## config.mk

```make
export PLATFORM = ihp-sg13g2
export DESIGN_NAME = mips_multicycle_ctrl
export DESIGN_NICKNAME = d
export VERILOG_FILES = /design/src/rtl/mips_multicycle_ctrl.sv
export SDC_FILE = /design/constraint.sdc
export NUM_CORES = 1
export LEC_CHECK = 0
export BUFFER_PORTS_ARGS = -buffer_cell sg13g2_buf_1
export CORE_AREA = 18 18 81 84
export DETAILED_ROUTE_END_ITERATION = 12
export DIE_AREA = 0 0 99 102
export HOLD_SLACK_MARGIN = 0.1
export PLACE_DENSITY_LB_ADDON = 0.08
export SYNTH_ARGS = -nofsm -noshare
export SYNTH_HDL_FRONTEND = slang
export SYNTH_SLANG_ARGS = --single-unit
```

## constraint.sdc

```tcl
create_clock -name clk -period 1.1 [get_ports clk]
set_clock_uncertainty 0.1 [all_clocks]
set_input_delay 0 -clock clk [delete_from_list [all_inputs] [get_ports clk]]
set_output_delay 0 -clock clk [all_outputs]
set_load 0.1 [all_outputs]
```

## src/rtl/mips_multicycle_ctrl.sv

```systemverilog
// Multicycle MIPS control unit: Moore main-decoder FSM plus a combinational ALU decoder.
// All enables and selects are held at their idle values while reset is low.
module mips_multicycle_ctrl #(
  parameter logic [5:0] OP_RTYPE = 6'b000000,
  parameter logic [5:0] OP_LW    = 6'b100011,
  parameter logic [5:0] OP_SW    = 6'b101011,
  parameter logic [5:0] OP_BEQ   = 6'b000100,
  parameter logic [5:0] OP_ADDI  = 6'b001000,
  parameter logic [5:0] OP_J     = 6'b000010
) (
  input  logic       clk,
  input  logic       reset,
  input  logic [5:0] Op,
  input  logic [5:0] Funct,
  input  logic       Zero,
  output logic       IorD,
  output logic       MemWrite,
  output logic       IRWrite,
  output logic       RegDst,
  output logic       MemtoReg,
  output logic       RegWrite,
  output logic       ALUSrcA,
  output logic [1:0] ALUSrcB,
  output logic [2:0] ALUControl,
  output logic [1:0] PCSrc,
  output logic       PCEn,
  output logic       Illegal,
  output logic [3:0] State
);

  localparam logic [3:0] S_FETCH  = 4'd0;
  localparam logic [3:0] S_DECODE = 4'd1;
  localparam logic [3:0] S_MEMADR = 4'd2;
  localparam logic [3:0] S_MEMRD  = 4'd3;
  localparam logic [3:0] S_MEMWB  = 4'd4;
  localparam logic [3:0] S_MEMWR  = 4'd5;
  localparam logic [3:0] S_EXEC   = 4'd6;
  localparam logic [3:0] S_ALUWB  = 4'd7;
  localparam logic [3:0] S_BEQ    = 4'd8;
  localparam logic [3:0] S_ADDIEX = 4'd9;
  localparam logic [3:0] S_ADDIWB = 4'd10;
  localparam logic [3:0] S_JUMP   = 4'd11;

  localparam logic [2:0] ALU_ADD = 3'b010;
  localparam logic [2:0] ALU_SUB = 3'b110;
  localparam logic [2:0] ALU_AND = 3'b000;
  localparam logic [2:0] ALU_OR  = 3'b001;
  localparam logic [2:0] ALU_SLT = 3'b111;

  logic [3:0] state_q, state_d;
  logic       iord, mem_write, ir_write, reg_dst, mem_to_reg, reg_write;
  logic       alu_src_a, pc_write, branch, illegal;
  logic [1:0] alu_src_b, pc_src;
  logic [2:0] alu_ctrl;

  always_ff @(posedge clk or negedge reset) begin
    if (!reset) state_q <= S_FETCH;
    else        state_q <= state_d;
  end

  always_comb begin
    state_d    = S_FETCH;
    iord       = 1'b0;
    mem_write  = 1'b0;
    ir_write   = 1'b0;
    reg_dst    = 1'b0;
    mem_to_reg = 1'b0;
    reg_write  = 1'b0;
    alu_src_a  = 1'b0;
    alu_src_b  = 2'b00;
    alu_ctrl   = ALU_ADD;
    pc_src     = 2'b00;
    pc_write   = 1'b0;
    branch     = 1'b0;
    illegal    = 1'b0;
    case (state_q)
      S_FETCH: begin
        alu_src_b = 2'b01;
        ir_write  = 1'b1;
        pc_write  = 1'b1;
        state_d   = S_DECODE;
      end
      S_DECODE: begin
        // ALU precomputes the branch target while the opcode is examined.
        alu_src_b = 2'b11;
        case (Op)
          OP_LW, OP_SW: state_d = S_MEMADR;
          OP_RTYPE:     state_d = S_EXEC;
          OP_BEQ:       state_d = S_BEQ;
          OP_ADDI:      state_d = S_ADDIEX;
          OP_J:         state_d = S_JUMP;
          default: begin
            state_d = S_FETCH;
            illegal = 1'b1;
          end
        endcase
      end
      S_MEMADR: begin
        alu_src_a = 1'b1;
        alu_src_b = 2'b10;
        state_d   = (Op == OP_LW) ? S_MEMRD : S_MEMWR;
      end
      S_MEMRD: begin
        iord    = 1'b1;
        state_d = S_MEMWB;
      end
      S_MEMWB: begin
        mem_to_reg = 1'b1;
        reg_write  = 1'b1;
      end
      S_MEMWR: begin
        iord      = 1'b1;
        mem_write = 1'b1;
      end
      S_EXEC: begin
        alu_src_a = 1'b1;
        state_d   = S_ALUWB;
        // An unknown funct still computes (as add) and writes back; it is only flagged.
        case (Funct)
          6'b100000: alu_ctrl = ALU_ADD;
          6'b100010: alu_ctrl = ALU_SUB;
          6'b100100: alu_ctrl = ALU_AND;
          6'b100101: alu_ctrl = ALU_OR;
          6'b101010: alu_ctrl = ALU_SLT;
          default:   illegal  = 1'b1;
        endcase
      end
      S_ALUWB: begin
        reg_dst   = 1'b1;
        reg_write = 1'b1;
      end
      S_BEQ: begin
        alu_src_a = 1'b1;
        alu_ctrl  = ALU_SUB;
        pc_src    = 2'b01;
        branch    = 1'b1;
      end
      S_ADDIEX: begin
        alu_src_a = 1'b1;
        alu_src_b = 2'b10;
        state_d   = S_ADDIWB;
      end
      S_ADDIWB: begin
        reg_write = 1'b1;
      end
      S_JUMP: begin
        pc_src   = 2'b10;
        pc_write = 1'b1;
      end
      default: state_d = S_FETCH;
    endcase
  end

  assign IorD       = reset & iord;
  assign MemWrite   = reset & mem_write;
  assign IRWrite    = reset & ir_write;
  assign RegDst     = reset & reg_dst;
  assign MemtoReg   = reset & mem_to_reg;
  assign RegWrite   = reset & reg_write;
  assign ALUSrcA    = reset & alu_src_a;
  assign ALUSrcB    = reset ? alu_src_b : 2'b00;
  assign ALUControl = reset ? alu_ctrl : ALU_ADD;
  assign PCSrc      = reset ? pc_src : 2'b00;
  assign PCEn       = reset & (pc_write | (branch & Zero));
  assign Illegal    = reset & illegal;
  assign State      = state_q;

endmodule
```

### Word level (Yosys, flattened, before mapping)

Index checks and enable logic that the tools add are counted.

* equality and inequality tests: 21
* mux-type cells: 22
* bitwise logic cells: 11
* reduce and logical (&&, ||, !) cells: 10

Operators by type and width (number)
* $eq A6 B6 Y1 const B: 7
* $pmux W4 S6: 1
* $pmux W4 S5: 1
* $eq A4 B3 Y1 const B: 4
* $eq A4 B4 Y1 const B: 4
* $pmux W3 S4: 1
* $mux W1: 11
* $and A1 B1 Y1: 10
* $eq A4 B2 Y1 const B: 2
* $reduce_or A2 Y1: 4
* $eq A6 B2 Y1 const B: 1
* $eq A6 B3 Y1 const B: 1
* $eq A6 B4 Y1 const B: 1
* $logic_not A6 Y1: 1
* $mux W3: 2
* $pmux W2 S3: 1
* $pmux W3 S2: 1
* $reduce_or A6 Y1: 1
* $reduce_or A5 Y1: 1
* $eq A4 B1 Y1 const B: 1
* $logic_not A4 Y1: 1
* $mux W2: 2
* $pmux W2 S2: 1
* $reduce_or A4 Y1: 1
* other kinds (3): 3

* flip-flop bits (word level): 4
* input port bits: 15
* output and inout bits: 20
* logic and storage cells: 65

### Depth between registers and ports, before layout

Gate-level depths: netlist of the first run.

* depth after elaboration: 5
* mapped depth: 5
* gate-level depth less buffers: 4

### Worst setup path before layout of the first run

Ideal clock, no wire load.

* kind: register -> output
* start: reg state_q[2] (netlist: State[2])
* end: out IRWrite
* arrival: 1.948 ns
* data required time: 1.000 ns
* setup slack: -0.948 ns
* cell stages (with the launch flop): 4
* path buffers: 2
* cells stage by stage: dfrbpq_1 -> buf_8 -> buf_2 -> nor4_1

* cells in the longest elaborated chain, start to end: 3

Ends and longest elaborated chain
* from (decl): line 50 `logic [3:0] state_q, state_d;`
* from (signal assigned): line 58 `else state_q <= state_d;`
* $logic_not A4 Y1: line 76 `case (state_q)`
* $mux W1: line 76
* $and A1 B1 Y1: line 156 `assign IRWrite = reset & ir_write;`
* to (decl): line 18 `output logic IRWrite,`

Every way passes these cells.

### Worst setup path in the final report of the first run

* start: in Op[3]
* end: reg state_q[3] (netlist: State[3])

* cells in the longest elaborated chain, start to end: 4
* elaborated cells between the ends (all ways): 9
* classes of those cells: eq/ne: 5; mux: 2; reduce/logical: 2

Ends and longest elaborated chain
* from (decl): line 13 `input logic [5:0] Op,`
* $eq A6 B6 Y1: line 86 `case (Op)`
* $reduce_or A2 Y1
* $pmux W4 S5 *: line 86
* $pmux W4 S6 *: line 76
* named net state_d[3]: line 50

Mark *: on every way through the listed nets, which the timed path passes. The rest lies on a longest branch.

==> flow_summary.yaml, run 1 <==
routing:
  drc: 0
  routed_wire_length_per_instance_um: 22.66
  finalWirelength_um: 3150
  dr_total_vias: 753
  viasPerCell: 5.417
  pre_antenna_drt_iters: 4
  drt_iter0_markers: 38
  remaining_antenna_violation_count_after_routing: 0
final_layout:
  antenna-diode-count: 0
  nNetsFinal: 156
  multiInputGateArea_um2: 829.2
  area_growth_syn_to_layout_pct: 76.33
  final_cell_mix: "buf_1 (23), buf_8 (16), buf_2 (11)"
  final_common_cell: "buf_1"
  instances_no_fill: 139
  layout.core_utilization_pct: 46.52
  sequential_standard_cell_area_um2: 203.2
  largest_reg_flops: 4
  n_fill_cell: 268
  fraction_of_final_layout_cells_sized_beyond_drive_strength_1_pct: 46.04
worst_setup_path:
  worst_setup_path_end_kind: "flip-flop"
  worst_r2r_endpoint: "State[1]$_DFF_PN0_"
  rr_startpoint: "State[0]$_DFF_PN0_"
  timing.critical_path.slowest_stage_cell: "dlygate4sd3_1"
  critical_path_required_ns: 1.00
  worstPathBufferInverterCount: 2
  timing.critical_path.max_delay_family: "buffers and inverters"
  timing.reg2reg.worst_path_depth: 5
  worst-setup-path-type: "in2reg"
  worst-endpoint-arrival_ns: 0.93
  path_cells: "dlygate4sd3_1 > buf_1 > xor2_1 > mux2_1 > a21oi_1 > nor3_1"
  crit_path_max_incr_delay_ns: 0.34
  crit_startpoint: "Op[3]"
  crit_fanout: 5
  critical_path.endpoint: "State[3]$_DFF_PN0_"
  worst_setup_path_start_kind: "primary input"
  critical_path_cell_count: 6
  r2r_slack_ns: 0.15
clock_network:
  clock-sinks: 4
  worstSkewPairLatency_ns: 0.14
  root_buf_cell: "buf_2"
  cts-htree-levels: 1
  clockBufferDepth: 2
  tritoncts_clock_tree: "done"
  clkTransAtPathRegs_ns: 0.03
  tritoncts.num_buffers: 3
sta:
  period_minus_slack_ns: 1.039
  timing.final.max_slew_violations: 0
  hold_violations: 0
  layout_setup_ws_ns: 0.06131
  drv_fanout: 0
  slew_headroom_pct: 91.43
  fmax_mhz: 962.8
  final_cycle_share_pct: 94.43
  setup_viol_count_final: 0
  timing_worst_slew_pin_value_ns: 0.2149
logic_synthesis:
  synth_cell_types: 30
  synth-xor-area-share_pct: 2.744
  synth.ff_latch_count: 4
  syn_nets: 100
  yosys.area_share.simple_pct: 47.17
  main_combinational_cell_family_by_area_after_synthesis: "simple AND/OR/NAND/NOR gates"
  post_synthesis_instance_area_um2: 1058
  synthesis.yosys.warnings: 1
  muxShareOfSynthArea_pct: 1.715
  syn_inst: 85
  syn-mean-instance-area_um2: 12.44
  synth-compound-area-share_pct: 17.15
  ys_seq_area_share_pct: 18.52
place:
  place_inst: 126
  dpl_worst_slack_ns: 0.1112
  hpwlAfterDp_um: 2590
  io_buffers: 34
  weighted_congestion_reported_at_the_end_of_routability_driven_placement: 0.5281
floorplanning:
  floorplan.die_area_um2: 10100
  pin_count: 35
  number_of_standard_cell_rows_in_the_floorplan: 17
  dieHeight_um: 102
  n_tap_cell: 0
  fp.coreArea_um2: 4010
  die_span_in_x_um: 99
  start_util_pct: 26.38
job:
  cap_viol_max_count: 0
outcome:
  outcome: "finished clean"
grt:
  grt_usage_pct: 4.401
  via_count_of_the_first_global_routing_pass: 820
  initial_antenna_violation_count: 0
  globalRouteOverflowTotal: 0
  grt_max_degree: 9
  wire_length_of_the_first_global_routing_pass_um: 4982
pwr:
  power.density_cell_area_nw_per_um2: 684.8
  power_mw: 1.277
  total_leakage_power_nw: 147.2
  vdd_drop_max_mv: 7.957
hold_path:
  min-delay-path-class: "in2reg"
final cells by class:
cell class | count | area share (%)
multi-input combinational | 69 | 44.46
timing repair buffer | 56 | 40.56
sequential | 4 | 10.89
inverter | 7 | 2.626
clock buffer | 3 | 1.459
worst min-delay path by stage:
stage | depth (start not counted) | slack (ns) | endpoint | start
2_1_floorplan | 1 | -0.02 | State[1]$_DFF_PN0_ | Op[3]
3_5_place_dp | 2 | 0.14 | State[1]$_DFF_PN0_ | Op[3]
3_3_place_gp | 2 | 0.15 | State[1]$_DFF_PN0_ | Op[3]
4_1_cts | 5 | 0.1 | State[1]$_DFF_PN0_ | Op[0]
5_1_grt | 4 | 0.15 | State[0]$_DFF_PN0_ | Op[0]
6_report | 4 | 0.13 | State[0]$_DFF_PN0_ | Op[0]
worst register-to-register path, stage by stage, from the launching register on:
cell and delay, ns:
dfrbpq_2 0.21, buf_2 0.11, nand2b_2 0.11, nor4_2 0.16, a21oi_1 0.06, o21ai_1 0.08
cell usage after synthesis, drive strengths merged:
library cell  number  area share [%]
mux2               1             1.7
nor4               5             7.2
a21o               3             3.6
dfrbpq             4              19
and2               1            0.86
nand3b             2             2.4
a221oi             3             4.1
o21ai              3             2.6
a21oi              8             6.9
xor2               1             1.4
nor3              10             9.3
nand2b             6             6.2
buf                5             8.4
nand2              7             4.8
and4               1             1.4
xnor2              1             1.4
inv                7             4.3
nand3              4             3.4
or4                1             1.4
nor2b              2             2.1
nand4              2             2.1
nor2               8             6.2
per-layer routing:
metal / GRT usage [%] / up-vias / wire [µm]
Metal1: - / 419 / -
Metal2: 10.91 / 329 / 1771
Metal3: 7.061 / 5 / 1369
Metal4: 0 / 0 / 9
Metal5: 0 / - / 0
logic make-up (layout without fill, tap and decap cells):
kind of cell	count (synthesis)	after routing
AOI/OAI and AO/OA	17	17
xor gates and xnor gates	2	2
buffers and inverters	12	66
DFF	4	4
muxes	1	1
and+or+nand+nor	49	49
per-stage QoR:
step	setup TNS (ns)	hold WS, ns	area [µm²]
global placement	0	0.1450	1653
finish	0	0.1260	1865
CTS	0	0.09840	1771
global route	-0.001509	0.1520	1865
floorplan	-1.327	-0.01863	1141
detailed placement	0	0.1361	1653
power by group:
group | total, mW | switching, mW | internal [mW]
Combinational | 0.911 | 0.590 | 0.321
Sequential | 0.277 | 0.0305 | 0.247
Clock | 0.0888 | 0.0356 | 0.0531
Total | 1.28 | 0.656 | 0.621
what timing repair did:
item                                    CTS  global route
hold endpoints to repair                  4             0
setup buffers                             1             4
endpoints found under the setup margin    4            10
gates resized for setup                   1            14
pin swaps                                 1             7
gates cloned                              0             0
hold buffers                              5             0
Note: power is estimated with default switching activity, not from simulation.
==> run 2, diff against run 1 <==
- PLACE_DENSITY_LB_ADDON: 0.08 -> unset
==> flow_summary.yaml, run 2 (synthesis results as in run 1) <==
outcome:
  outcome: "finished clean"
final_layout:
  area_growth_syn_to_layout_pct: 75.99
  antenna-diode-count: 0
  nNetsFinal: 154
  finish.instance_area_um2: 1862
  final_cell_mix: "buf_1 (21), buf_8 (15), buf_2 (13)"
  largest_reg_flops: 4
  fraction_of_final_layout_cells_sized_beyond_drive_strength_1_pct: 46.72
  final_common_cell: "buf_1"
  layout.core_utilization_pct: 46.43
sta:
  final_cycle_share_pct: 97.71
  fmax_mhz: 930.4
  layout_setup_ws_ns: 0.02524
  tns_ns: 0
  setup_viol_count_final: 0
  rsz0062_at_grt: "true"
  period_minus_slack_ns: 1.075
  slew_headroom_pct: 91.14
  hold_violations: 0
  timing_worst_slew_pin_value_ns: 0.2222
  timing.final.max_slew_violations: 0
  drv_fanout: 0
grt:
  use_metal2_pct: 11.38
  global_route.usage.metal4_pct: 0
  initial_antenna_violation_count: 0
  wire_length_of_the_first_global_routing_pass_um: 5011
  via_count_of_the_first_global_routing_pass: 798
  use_metal3_pct: 7.321
  grt_usage_pct: 4.579
  grt_max_degree: 9
  gr-max-usage-layer: "Metal2"
  globalRouteOverflowTotal: 0
place:
  weighted_congestion_reported_at_the_end_of_routability_driven_placement: 0.5443
  dpl_worst_slack_ns: 0.08997
  post_dp_cell_area_um2: 1635
  io_buffers: 34
  hpwlAfterDp_um: 2672
clock_network:
  clkTransAtPathRegs_ns: 0.03
  worstSkewPairLatency_ns: 0.14
  clock-sinks: 4
  tritoncts_clock_tree: "done"
  clockBufferDepth: 2
  root_buf_cell: "buf_2"
  cts-htree-levels: 1
  tritoncts.num_buffers: 3
floorplanning:
  pin_count: 35
  start_util_pct: 26.38
  number_of_standard_cell_rows_in_the_floorplan: 17
  die_span_in_x_um: 99
  dieHeight_um: 102
  floorplan.die_area_um2: 10100
  fp.coreArea_um2: 4010
  n_tap_cell: 0
worst_setup_path:
  worst_r2r_endpoint: "State[1]$_DFF_PN0_"
  path_cells: "dlygate4sd3_1 > buf_1 > inv_1 > nor3_2 > nor4_2 > a21o_2 > buf_16"
  timing.critical_path.max_delay_family: "buffers and inverters"
  worst-setup-path-type: "in2out"
  rr_startpoint: "State[0]$_DFF_PN0_"
  worst_setup_path_start_kind: "primary input"
  critical_path_required_ns: 1.00
  crit_fanout: 4
  timing.critical_path.slowest_stage_cell: "dlygate4sd3_1"
  worst-endpoint-arrival_ns: 0.97
  r2r_slack_ns: 0.09
  crit_path_max_incr_delay_ns: 0.34
  timing.reg2reg.worst_path_depth: 5
  worst_setup_path_end_kind: "output port"
  worstPathBufferInverterCount: 4
pwr:
  vdd_drop_max_mv: 3.299
  power.density_cell_area_nw_per_um2: 692.7
  total_leakage_power_nw: 148.9
routing:
  drc: 0
  viasPerCell: 5.526
  remaining_antenna_violation_count_after_routing: 0
  routed_wire_length_per_instance_um: 24.24
  dr_total_vias: 757
  drt-metal2-wl_um: 1821
  metal4RoutedLength_um: 32
  finalWirelength_um: 3321
  routed-wl-metal3_um: 1467
  pre_antenna_drt_iters: 4
  drt_iter0_markers: 51
hold_path:
  min-delay-path-class: "in2reg"
  min_to: "State[1]$_DFF_PN0_"
  holdCritStartpoint: "Op[0]"
  holdPathStages: 5
job:
  cap_viol_max_count: 0
[run 2: changes by cell type in the layout (fill, tap and decap cells not counted), sizes merged]
cell	delta
buf	-2
[run 2: where the power goes]
group / internal [mW] / switching (mW) / total, mW
Clock: 0.0531 / 0.0346 / 0.0878
Combinational: 0.327 / 0.597 / 0.924
Sequential: 0.247 / 0.0312 / 0.278
[run 2: stage by stage]
step	cells	hold slack (ns)	power [mW]
global placement	124	0.1285	1.109
detailed placement	124	0.1400	1.123
global route	137	0.1251	1.354
finish	137	0.1203	1.290
CTS	132	0.09061	1.224
floorplan	85	-0.01863	0.8787
[run 2: final cells by class]
type / count / area (µm²)
fill: 259 / 2148
timing repair buffer: 54 / 753.0
clock buffer: 3 / 27.22
sequential: 4 / 203.2
multi-input combinational: 69 / 829.2
inverter: 7 / 48.99
[run 2: worst max-delay path by stage]
| stage | startpoint | endpoint | slack (ns) | cells after the start |
|---|---|---|---|---|
| finish | Op[5] | Illegal | 0.03 | 7 |
| floorplan | State[2]$_DFF_PN0_ | ALUControl[2] | -0.32 | 5 |
| global placement | State[1]$_DFF_PN0_ | State[1]$_DFF_PN0_ | 0.12 | 5 |
| detailed placement | State[0]$_DFF_PN0_ | State[1]$_DFF_PN0_ | 0.09 | 5 |
| CTS | State[3]$_DFF_PN0_ | ALUControl[2] | 0.001 | 6 |
| global route | State[0]$_DFF_PN0_ | ALUControl[2] | -0.02 | 6 |
[run 2: layer usage]
| layer | up-vias | part of all wire [%] |
|---|---|---|
| Metal1 | 410 | - |
| Metal2 | 337 | 55 |
| Metal3 | 10 | 44 |
| Metal4 | 0 | 0.96 |
| Metal5 | - | 0 |
[run 2: what timing repair did]
item,CTS,global route
setup buffers,0,5
pin swaps,1,3
endpoints found under the setup margin,2,10
hold buffers,5,0
gates resized for setup,0,13
endpoints found under the hold margin,4,0
[run 2: worst register-to-register path: stages, from the launching register on]
cell and delay, ns:
dfrbpq_2 0.22, buf_4 0.13, nand2b_2 0.11, nor4_2 0.17
a21oi_1 0.06, o21ai_1 0.09
==> run 3, diff against run 2 <==
- PLACE_DENSITY: unset -> 0.56
==> flow_summary.yaml, run 3 (synthesis results as in run 1) <==
place:
  dpl_worst_slack_ns: 0.1359
  weighted_congestion_reported_at_the_end_of_routability_driven_placement: 0.5517
  io_buffers: 34
  hpwlAfterDp_um: 2668
worst_setup_path:
  timing.critical_path.max_delay_family: "buffers and inverters"
  critical_path.endpoint: "Illegal"
  timing.reg2reg.worst_path_depth: 6
  critical_path_required_ns: 1.00
  timing.critical_path.slowest_stage_cell: "dlygate4sd3_1"
  rr_startpoint: "State[3]$_DFF_PN0_"
  worst_setup_path_start_kind: "primary input"
  r2r_slack_ns: 0.09
  worstPathBufferInverterCount: 3
  worst-setup-path-type: "in2out"
  crit_startpoint: "Op[3]"
  path_cells: "buf_1 > dlygate4sd3_1 > nor2_2 > o21ai_1 > a21o_2 > buf_8"
  worst_r2r_endpoint: "State[1]$_DFF_PN0_"
  critical_path_cell_count: 6
  crit_path_max_incr_delay_ns: 0.40
  worst_setup_path_end_kind: "output port"
  worst-endpoint-arrival_ns: 0.94
  crit_fanout: 4
grt:
  via_count_of_the_first_global_routing_pass: 846
  grt_usage_pct: 4.610
  initial_antenna_violation_count: 0
  grt_max_degree: 9
  wire_length_of_the_first_global_routing_pass_um: 5227
  globalRouteOverflowTotal: 0
floorplanning:
  start_util_pct: 26.38
  dieHeight_um: 102
  number_of_standard_cell_rows_in_the_floorplan: 17
  n_tap_cell: 0
  floorplan.die_area_um2: 10100
  fp.coreArea_um2: 4010
  die_span_in_x_um: 99
  pin_count: 35
sta:
  slew_headroom_pct: 91.34
  tns_ns: 0
  hold_violations: 0
  layout_setup_ws_ns: 0.05513
  final_cycle_share_pct: 94.99
  drv_fanout: 0
  setup_viol_count_final: 0
  fmax_mhz: 957.1
  timing.final.max_slew_violations: 0
  timing_worst_slew_pin_value_ns: 0.2172
  period_minus_slack_ns: 1.045
  rsz0062_at_grt: "false"
clock_network:
  tritoncts_clock_tree: "done"
  clockBufferDepth: 2
  clock-sinks: 4
  worstSkewPairLatency_ns: 0.14
  clkTransAtPathRegs_ns: 0.04
  tritoncts.num_buffers: 3
  cts-htree-levels: 1
  root_buf_cell: "buf_2"
pwr:
  vdd_drop_max_mv: 5.121
  power.density_cell_area_nw_per_um2: 703.8
  power_mw: 1.326
  total_leakage_power_nw: 152.4
final_layout:
  final_cell_mix: "buf_1 (25), buf_8 (17), buf_2 (11)"
  largest_reg_flops: 4
  area_growth_syn_to_layout_pct: 78.04
  antenna-diode-count: 0
  final_common_cell: "buf_1"
  nNetsFinal: 158
  fraction_of_final_layout_cells_sized_beyond_drive_strength_1_pct: 43.97
routing:
  viasPerCell: 5.730
  drt_iter0_markers: 118
  drc: 0
  dr_total_vias: 808
  finalWirelength_um: 3302
  pre_antenna_drt_iters: 4
  routed_wire_length_per_instance_um: 23.42
  remaining_antenna_violation_count_after_routing: 0
outcome:
  outcome: "finished clean"
job:
  cap_viol_max_count: 0
hold_path:
  min-delay-path-class: "in2reg"
## run 3: tightest hold or removal path, stage by stage
cell and delay (ns):
buf_1 0.06, or4_1 0.11, nand3b_1 0.08, a221oi_1 0.06
## run 3: how the worst min path moves through the flow
stage,cells after the start,to,start,slack (ns)
2_1_floorplan,1,State[1]$_DFF_PN0_,Op[3],-0.02
3_3_place_gp,2,State[1]$_DFF_PN0_,Op[3],0.13
3_5_place_dp,2,State[1]$_DFF_PN0_,Op[3],0.15
4_1_cts,4,State[0]$_DFF_PN0_,Op[5],0.10
5_1_grt,4,State[0]$_DFF_PN0_,Op[5],0.12
6_report,4,State[0]$_DFF_PN0_,Op[5],0.10
## run 3: area by class of cell
cell class,count,area [µm²]
timing repair buffer,58,782.0
fill,246,2126
inverter,7,45.36
sequential,4,203.2
multi-input combinational,69,825.6
clock buffer,3,27.22
## run 3: power by group
part | internal, mW | switching, mW
sequential | 0.247 | 0.0283
combinational | 0.349 | 0.610
clock | 0.0532 | 0.0383
## run 3: repair_timing
action	4_1_cts	5_1_grt
setup endpoints to repair	2	7
pin swaps	1	3
gates resized for setup	0	9
hold endpoints to repair	4	0
setup buffers	1	7
hold buffers	6	0
## run 3: layer usage
metal	routed length [µm]	track usage, %	share of wire, %
Metal2	1794	12.08	54
Metal3	1435	6.875	43
Metal5	0	0	0
Metal4	72	0	2.2
## run 3: metrics by stage
stage	area [µm²]	hold slack, ns	utilization, %	std cells
6_report	1883	0.1039	46.97	141
5_1_grt	1883	0.1207	46.97	141
2_1_floorplan	1141	-0.01863	-	85
3_3_place_gp	1649	0.1323	41.13	124
3_5_place_dp	1649	0.1492	41.13	124
4_1_cts	1782	0.1032	44.43	134
